## config.mk

```make
export PLATFORM = asap7
export DESIGN_NAME = pipe_stage_reg
export DESIGN_NICKNAME = d
export VERILOG_FILES = /design/src/rtl/pipe_pkg.sv /design/src/rtl/sat_counter.sv /design/src/rtl/pipe_stage_reg.sv
export SDC_FILE = /design/constraint.sdc
export NUM_CORES = 1
export LEC_CHECK = 0
export ABC_CLOCK_PERIOD_IN_PS = 305
export BUFFER_PORTS_ARGS = -buffer_cell BUFx2_ASAP7_75t_R
export CORE_ASPECT_RATIO = 2
export CORE_MARGIN = 0.75
export CORE_UTILIZATION = 53
export CORNER = TC
export CTS_BUF_LIST = BUFx2_ASAP7_75t_R BUFx4_ASAP7_75t_R BUFx8_ASAP7_75t_R
export DETAILED_ROUTE_END_ITERATION = 7
export PLACE_DENSITY = 0.81
export SLEW_MARGIN = 0
export SYNTH_ARGS = -nofsm -noshare
export SYNTH_HDL_FRONTEND = slang
export SYNTH_SLANG_ARGS = --single-unit
export TNS_END_PERCENT = 1
```

## constraint.sdc

```tcl
# times in ps, capacitances in fF
create_clock -name clk -period 305 [get_ports clk]
set_input_delay 91.5 -clock clk [delete_from_list [all_inputs] [get_ports clk]]
set_output_delay 91.5 -clock clk [all_outputs]
set_load 10 [all_outputs]
```

## src/rtl/pipe_pkg.sv

```systemverilog
// Shared definitions for the ARM pipeline stage registers: control-bit indices,
// the default set of side-effecting control bits, and the control vector type.
package pipe_pkg;

    localparam int unsigned CTRL_W_DEF  = 8;
    localparam int unsigned CTRL_REG_WE = 0;
    localparam int unsigned CTRL_MEM_WE = 1;

    typedef logic [CTRL_W_DEF-1:0] ctrl_t;

    localparam ctrl_t KILL_MASK_DEF = ctrl_t'((1 << CTRL_REG_WE) | (1 << CTRL_MEM_WE));

endpackage

```

## src/rtl/sat_counter.sv

```systemverilog
// Saturating event counter; clear beats a coincident increment, reset beats both.
module sat_counter #(
    parameter int unsigned WIDTH = 16
) (
    input  logic             clk,
    input  logic             reset,
    input  logic             inc,
    input  logic             clr,
    output logic [WIDTH-1:0] count
);

    always_ff @(posedge clk) begin
        if (reset || clr) begin
            count <= '0;
        end else if (inc && (count != '1)) begin
            count <= count + WIDTH'(1);
        end
    end

endmodule

```

## src/rtl/pipe_stage_reg.sv

```systemverilog
// Pipeline-stage register with stall/flush, masked kill of side-effecting control
// bits in bubbles, and saturating stall/squash counters for performance debug.
module pipe_stage_reg
    import pipe_pkg::*;
#(
    parameter int unsigned       CTRL_W    = CTRL_W_DEF,
    parameter int unsigned       DATA_W    = 32,
    parameter int unsigned       RD_W      = 4,
    parameter logic [CTRL_W-1:0] KILL_MASK = CTRL_W'(KILL_MASK_DEF),
    parameter int unsigned       CNT_W     = 16
) (
    input  logic              clk,
    input  logic              reset,
    input  logic              valid_in,
    input  logic [CTRL_W-1:0] ctrl_in,
    input  logic [DATA_W-1:0] data_in,
    input  logic [RD_W-1:0]   rd_in,
    input  logic              stall,
    input  logic              flush,
    input  logic              cnt_clr,
    output logic              valid_out,
    output logic [CTRL_W-1:0] ctrl_out,
    output logic [DATA_W-1:0] data_out,
    output logic [RD_W-1:0]   rd_out,
    output logic [CNT_W-1:0]  stall_cnt,
    output logic [CNT_W-1:0]  squash_cnt
);

    logic stall_inc;
    logic squash_inc;

    assign stall_inc  = stall & ~flush;
    assign squash_inc = flush & valid_out;

    // Priority reset > flush > stall > load; bubbles never carry side-effecting bits.
    always_ff @(posedge clk) begin
        if (reset) begin
            valid_out <= 1'b0;
            ctrl_out  <= '0;
            data_out  <= '0;
            rd_out    <= '0;
        end else if (flush) begin
            valid_out <= 1'b0;
            ctrl_out  <= ctrl_out & ~KILL_MASK;
        end else if (!stall) begin
            valid_out <= valid_in;
            ctrl_out  <= valid_in ? ctrl_in : (ctrl_in & ~KILL_MASK);
            data_out  <= data_in;
            rd_out    <= rd_in;
        end
    end

    sat_counter #(.WIDTH(CNT_W)) u_stall_cnt (
        .clk   (clk),
        .reset (reset),
        .inc   (stall_inc),
        .clr   (cnt_clr),
        .count (stall_cnt)
    );

    sat_counter #(.WIDTH(CNT_W)) u_squash_cnt (
        .clk   (clk),
        .reset (reset),
        .inc   (squash_inc),
        .clr   (cnt_clr),
        .count (squash_cnt)
    );

endmodule
```

# Word level (Yosys, flattened, before mapping)
# Index checks and enable logic that the tools add are counted.
word_totals:
  regBits: 77
  wordCells: 21
  out_inout_bits: 77
  in_bits: 50
classes:
  addsub: 2
  n_bitwise: 4
  mux: 1
  n_eq_ne: 2
  n_reduce_logical: 5
op_table:
  columns: ["operator", "count"]
  rows:
  - ["16-bit by 1-bit adder with 16-bit output, second input constant", 2]
  - ["16-bit != test, second input constant", 2]
  - ["1-bit bitwise AND", 2]
  - ["1-bit logical AND", 2]
  - ["2-bit 2-to-1 mux", 1]
  - ["1-bit inverter", 2]
  - ["2-bit AND reduction", 1]
  - ["2-bit OR reduction", 1]
  - ["1-bit logical OR", 1]

# Depth between registers and ports, before layout
# Gate-level depths: netlist of the first run.
logic_depth:
  word_depth: 3
  depth_mapped: 7
  mapped_depth_nobuf: 5

# Hierarchy
# A second synthesis of the first run with hierarchy kept.
hier_totals:
  hier_cells: 407
  hier_area_um2: 52.503
modules_own_cells:
  columns: ["mod", "cells_per_inst", "seq_area_each_um2", "n_inst", "area_per_inst_um2"]
  rows:
  - ["pipe_stage_reg", 201, 13.122, 1, 26.550]
  - ["sat_counter", 103, 4.666, 2, 12.976]

# Worst setup path after synthesis of the first run
# OpenSTA, ideal clock, no wires.
synth_path:
  path_type: "reg-to-reg"
  startpoint: "register u_stall_cnt.count[1]"
  endpoint: "register u_stall_cnt.count[6]"
  required_ps: 284.7
  stages_incl_launch_ff: 8
  arrival_time_ps: 266.1
  path_buffers: 2
  setup_ps: 20.3
  synth_period_minus_slack_ps: 286.4
  setup_slack_ps: 18.6
  path_cell_list: "DFFHQNx1 OR4x1 BUFx3 OR5x1 BUFx3 NAND2x2 OR3x1 AND3x1"
synth_via:
  elab_chain_len: 2
  elab_cells_between_ends: 3
  cone_classes: "add/sub: 1; eq/ne: 1; reduce/logical: 1"
synth_rtl:
  columns: ["element", "line_no", "text"]
  rows:
  - ["from (decl)", "sat_counter.sv:9", "output logic [WIDTH-1:0] count"]
  - ["from (signal assigned)", "sat_counter.sv:16", "count <= count + WIDTH'(1);"]
  - ["branches (longest 2 deep; another with 16-bit by 1-bit adder with 16-bit output)", null, null]
# Several ways; the timed one is not identified.
# A chain may end at the register's enable or synchronous reset.

# Worst setup path after layout of the first run
layout_path:
  startpoint: "register u_squash_cnt.count[5]"
  endpoint: "register u_squash_cnt.count[10]"
layout_via:
  elab_chain_len: 2
  elab_cells_between_ends: 3
  cone_classes: "add/sub: 1; eq/ne: 1; reduce/logical: 1"
layout_rtl:
  columns: ["element", "line_no"]
  rows:
  - ["from (decl)", "sat_counter.sv:9"]
  - ["from (signal assigned)", "sat_counter.sv:16"]
  - ["branches (longest 2 deep; another with 16-bit by 1-bit adder with 16-bit output)", null]
# Several ways; the timed one is not identified.

==> results of run 1 <==
-- area by class of cell --
class / count / area, sq um
Timing Repair Buffer: 158 / 12.12
Fill cell: 484 / 27.15
Tap cell: 100 / 2.916
Clock buffer: 10 / 1.094
Clock inverter: 6 / 0.5686
Sequential cell: 77 / 22.45
Inverter: 82 / 3.587
Multi-Input combinational cell: 211 / 21.97
-- power breakdown --
part / switching, mW / internal [mW] / total (mW)
logic: 0.0707 / 0.0392 / 0.110
clock network: 0.115 / 0.0747 / 0.189
registers: 0.00792 / 0.310 / 0.318
total: 0.193 / 0.424 / 0.617
-- cells by family (layout without fill, tap and decap cells) --
family	count (synthesis)	after routing	share of synthesized area
and+or+nand+nor	132	132	0.2484
DFF	77	77	0.4549
AOI/OAI and AO/OA	66	66	0.1542
xor gates and xnor gates	13	13	0.04254
buffers and inverters	100	256	0.09985
-- final timing paths --
kind / cells after the start / slack [ps] / end / start
max reg2reg: 5 / 9 / u_squash_cnt.count[10]$_SDFFE_PP0P_ / u_squash_cnt.count[5]$_SDFFE_PP0P_
min: 2 / 56 / data_out[10]$_SDFFE_PP0P_ / data_in[10]
max: 5 / 9 / u_squash_cnt.count[10]$_SDFFE_PP0P_ / u_squash_cnt.count[5]$_SDFFE_PP0P_
min reg2reg: 1 / 57 / u_squash_cnt.count[15]$_SDFFE_PP0P_ / u_squash_cnt.count[15]$_SDFFE_PP0P_
-- critical path, stage by stage (launching register included) --
cell      delay, ps
DFFHQNx1         57
OR5x1            60
OR4x1            51
OR2x2            36
OR4x1            46
OA211x2          39
-- cell usage in the layout (no fill, tap or decap) --
master / instances
INVx1: 82
NAND2x2: 1
INVx4: 4
OA21x2: 4
XNOR2x1: 1
OR4x1: 10
NOR3x1: 3
NAND2x1: 48
INVx6: 1
OR5x1: 7
AND2x2: 19
NOR2x1: 12
OR3x1: 8
BUFx3: 31
AND3x1: 13
BUFx4: 9
DFFHQNx1: 77
AOI211x1: 1
XNOR2x2: 12
OAI21x1: 4
AND4x1: 4
BUFx8: 1
AOI21x1: 5
AO21x1: 4
BUFx2: 125
OA211x2: 46
AO22x1: 2
BUFx6f: 2
INVx5: 1
OR2x2: 6
AND5x1: 1
-- flip-flops by register name, summed over array words and instances, names as in the netlist --
signal / cells
rd_out: 4
ctrl_out: 8
u_stall_cnt.count: 16
u_squash_cnt.count: 16
valid_out: 1
data_out: 32
-- through the flow --
step / util / hold slack, ps / total power [mW] / instance area [sq um] / cells
floorplan: - / 54.54 / 0.4121 / 49.35 / 388
global placement: 0.6862 / 55.96 / 0.4398 / 63.03 / 628
detailed placement: 0.6862 / 57.42 / 0.4408 / 63.03 / 628
CTS: 0.7043 / 54.48 / 0.6193 / 64.69 / 644
global route: 0.7044 / 50.86 / 0.6331 / 64.71 / 644
finish: 0.7044 / 56.09 / 0.6174 / 64.71 / 644
-- routing by layer --
layer | up-vias | global-route usage | share of wire
M1 | 1558 | - | -
M2 | 1916 | 0.1902 | 0.33
M3 | 208 | 0.2303 | 0.52
M4 | 60 | 0.04080 | 0.086
M5 | 0 | 0.05494 | 0.063
M6 | 0 | 0 | 0
M7 | - | 0 | 0
==> summary.txt, run 1 <==
Yosys
  – Synth top area share: 0.4549
  – Prevailing post-synth register cell: DFFHQNx1
  – Syn Area/Cell: 0.1272 sq um
  – Post-synth top area cell: DFFHQNx1
  – Cells after Synth: 388
  – Async SR Flop Fraction: 0
  – Count leader, synth: INVx1
  – Syn_nets: 438
  – Register area share after synthesis: 0.4549
  – Mapped cell area: 49.35 sq um
  – Most instantiated cells after synthesis: 82 x INVx1, 77 x DFFHQNx1, 48 x NAND2x1
  – Yosys cell types: 25
  – Seq cells post-synth: 77
  – Synth warnings: 1
  – Top cells by area, synth: DFFHQNx1 45%, OA211x2 11%, NAND2x1 8.5%

Outcome
  – Status: finished clean

Global routing
  – All-layer global routing usage: 0.1061
  – First-pass GRT wire length: 1.709 mm
  – Grt ovf: 0
  – Number of global-route vias before repair: 3911
  – Largest net degree at the start of global routing: 46

Final layout
  – Layout cell share with drive strength beyond 1: 0.4816
  – N_diodes: 0
  – Layout net count: 589
  – Syn-to-layout area delta: 31.11%

Timing
  – Final hold violation count: 0
  – Setup TNS: 0 ps
  – Final min period: 295.6 ps
  – Skew final: 3.577 ps
  – Worst slew margin: 0.7155
  – Endpoints failing setup: 0
  – Final WS setup: 9.370 ps
  – Actual slew at the worst max-slew pin: 91.04 ps
  – Final Cycle Share: 0.9693
  – Fin. max-slew vios: 0
  – RSZ-0062 raised after global routing: false
  – Fmax: 3383 MHz

Clock tree
  – Clock buffer depth: 2
  – Worst-Skew Late Latency: 64 ps
  – Num CTS Buffers: 9
  – H-tree depth: 3
  – CTS root buf: BUFx4
  – Post-CTS Setup Bufs: 0
  – Post-CTS Hold Buffers: 0
  – Clock sink count: 77
  – Resize count post-CTS: 0
  – CTS tree: built
  – Clk pin slew, worst setup/hold paths: 26 ps

Detailed routing
  – WL M2: 339 um
  – DRC violations left: 0
  – Drt pass-1 iters: 4
  – Detailed Route WL: 1.030 mm
  – Vias per cell: 5.811
  – M4 routed WL: 89 um
  – Routed wire per std cell: 1.599 um
  – DR WL M3: 535 um
  – Routed vias: 3742
  – Antenna viol nets, final: 0
  – First DRT Iteration DRCs: 48

Floorplanning
  – Die Area: 126.1 sq um
  – I/O Pins: 127
  – Initial core utilization: 0.5373
  – Die Y: 15.15 um
  – Die width: 8.323 um
  – Row count: 50
  – Core footprint: 91.85 sq um

Power
  – Leakage: 61.35 nW
  – Pwr/cell area: 9541 nW/um^2
  – Max VDD drop: 2.502 mV

Critical path
  – CP Data Arrival Time: 356 ps
  – Crit Path Category: flop to flop
  – Critical path endpoint category: flop
  – Worst Path Required: 365 ps
  – Critical Path Fanout Max: 5
  – Startpoint class of the critical path: flop

Job
  – Max_cap viols: 0

Place
  – Port bufs: 126
  – Detail Placement HPWL: 803.1 um
  – Pre-CTS WS: 10.94 ps
  – GPL Wtd Cong: 0.5756

Hold path
  – Hold crit path type: input pin to flop
(Power assumes the default switching activity.)
==> inputs of run 2 (changes only) <==
- CELL_PAD_IN_SITES_DETAIL_PLACEMENT: unset -> 0
- CELL_PAD_IN_SITES_GLOBAL_PLACEMENT: unset -> 1
- CORE_UTILIZATION: 53 -> 40
- PLACE_DENSITY: 0.81 -> 0.8
==> summary.txt, run 2 (synthesis gave the netlist of run 1 again) <==
Power
  – Max VDD drop: 2.298 mV
  – Total power: 599.7 uW
  – Pwr/cell area: 9247 nW/um^2
  – Leakage: 60.96 nW

Global routing
  – First-pass GRT wire length: 1.757 mm
  – Grt ovf: 0
  – Number of global-route vias before repair: 3818
  – Largest net degree at the start of global routing: 46
  – All-layer global routing usage: 0.08464

Floorplanning
  – Die Area: 161.0 sq um
  – I/O Pins: 127
  – Initial core utilization: 0.4096
  – Core footprint: 120.5 sq um
  – Die Y: 17.21 um
  – Row count: 57
  – Die width: 9.354 um

Detailed routing
  – Routed wire per std cell: 1.671 um
  – DRC violations left: 0
  – Drt pass-1 iters: 3
  – Detailed Route WL: 1.098 mm
  – Routed vias: 3783
  – First DRT Iteration DRCs: 25
  – Vias per cell: 5.758
  – Antenna viol nets, final: 0

Timing
  – Fmax: 3399 MHz
  – Skew final: 4.295 ps
  – Worst slew margin: 0.7221
  – Final Cycle Share: 0.9645
  – Final min period: 294.2 ps
  – RSZ-0062 raised after global routing: false
  – Setup TNS: 0 ps
  – Min Hold Slack: 55.14 ps
  – Final hold violation count: 0
  – Actual slew at the worst max-slew pin: 88.94 ps
  – Endpoints failing setup: 0
  – Fin. max-slew vios: 0

Place
  – GPL Wtd Cong: 0.5583
  – Detail Placement HPWL: 849.1 um
  – Port bufs: 126
  – Placed Cells: 642

Hold path
  – Hold crit path type: input pin to flop

Job
  – Max_cap viols: 0

Final layout
  – Commonest cells after routing, fill and taps aside: 125 x BUFx2, 82 x INVx1, 77 x DFFHQNx1
  – Top Registers: data_out: 32 flops, u_squash_cnt.count: 16 flops, u_stall_cnt.count: 16 flops
  – N_diodes: 0
  – Largest register FFs: 32
  – Syn-to-layout area delta: 31.40%
  – Layout net count: 589
  – Layout cell share with drive strength beyond 1: 0.4807
  – Top reg by flops: data_out
  – Fin util: 0.5382
  – Most common cell after layout, fill and taps aside: BUFx2
  – Non-Filler Instances: 657

Critical path
  – Critical path endpoint category: output port
  – Worst Path Required: 214 ps
  – Critical Path Fanout Max: 4
  – Startpoint class of the critical path: flop
  – Crit Path Category: flop to output port
  – CP Data Arrival Time: 203 ps

Clock tree
  – Clock sink count: 77
  – H-tree depth: 3
  – Worst-Skew Late Latency: 64 ps
  – CTS root buf: BUFx4
  – Clk pin slew, worst setup/hold paths: 27 ps
  – Num CTS Buffers: 9
  – CTS tree: built
  – Clock buffer depth: 2

Outcome
  – Status: finished clean
[run 2: layout make-up]
cell class                      instances  area (sq um)
Inverter                               82         3.587
Fill cell                             676         55.65
Multi-Input combinational cell        211         21.97
Tap cell                              114         3.324
Clock inverter                          6        0.4811
Clock buffer                            9        0.9185
Timing Repair Buffer                  158         12.12
Sequential cell                        77         22.45
[run 2: where the power goes]
group	switching [mW]	internal, mW	leakage (nW)
sequential	0.00787	0.310	17.1
clock	0.109	0.0622	1.61
combinational	0.0710	0.0393	42.2
[run 2: per-layer routing]
layer  wire, um  vias to the layer above  track usage
M3          576                      208       0.1856
M5           54                        2      0.03818
M2          381                     1955       0.1596
M4           86                       60      0.02697
M6            0                        0            0
M1            -                     1558            -
M7            0                        -            0
[run 2: metrics by stage]
step	worst slack [ps]	cell area, sq um
after floorplan	18.62	49.35
after global placement	15.58	63.44
after detailed placement	14.17	63.44
after CTS	6.483	64.84
after global routing	2.251	64.85
final	10.83	64.85
[run 2: repair_timing]
item,in CTS,in global routing
resized for setup,0,1
setup endpoints to repair,0,1
setup buffers,0,0
hold buffers,0,0
[run 2: worst paths after layout]
| kind | start | to | slack [ps] | depth (start not counted) |
|---|---|---|---|---|
| min | ctrl_in[7] | ctrl_out[7]$_SDFFE_PP0P_ | 55 | 2 |
| max | u_stall_cnt.count[12]$_SDFFE_PP0P_ | stall_cnt[12] | 11 | 3 |
| max reg2reg | u_stall_cnt.count[3]$_SDFFE_PP0P_ | u_stall_cnt.count[6]$_SDFFE_PP0P_ | 12 | 5 |
| min reg2reg | u_squash_cnt.count[15]$_SDFFE_PP0P_ | u_squash_cnt.count[15]$_SDFFE_PP0P_ | 57 | 1 |
[run 2: worst max-delay path, cell delays in order (launching register included)]
cell and delay, ps:
DFFHQNx1 58, BUFx3 26, INVx1 14, BUFx2 40
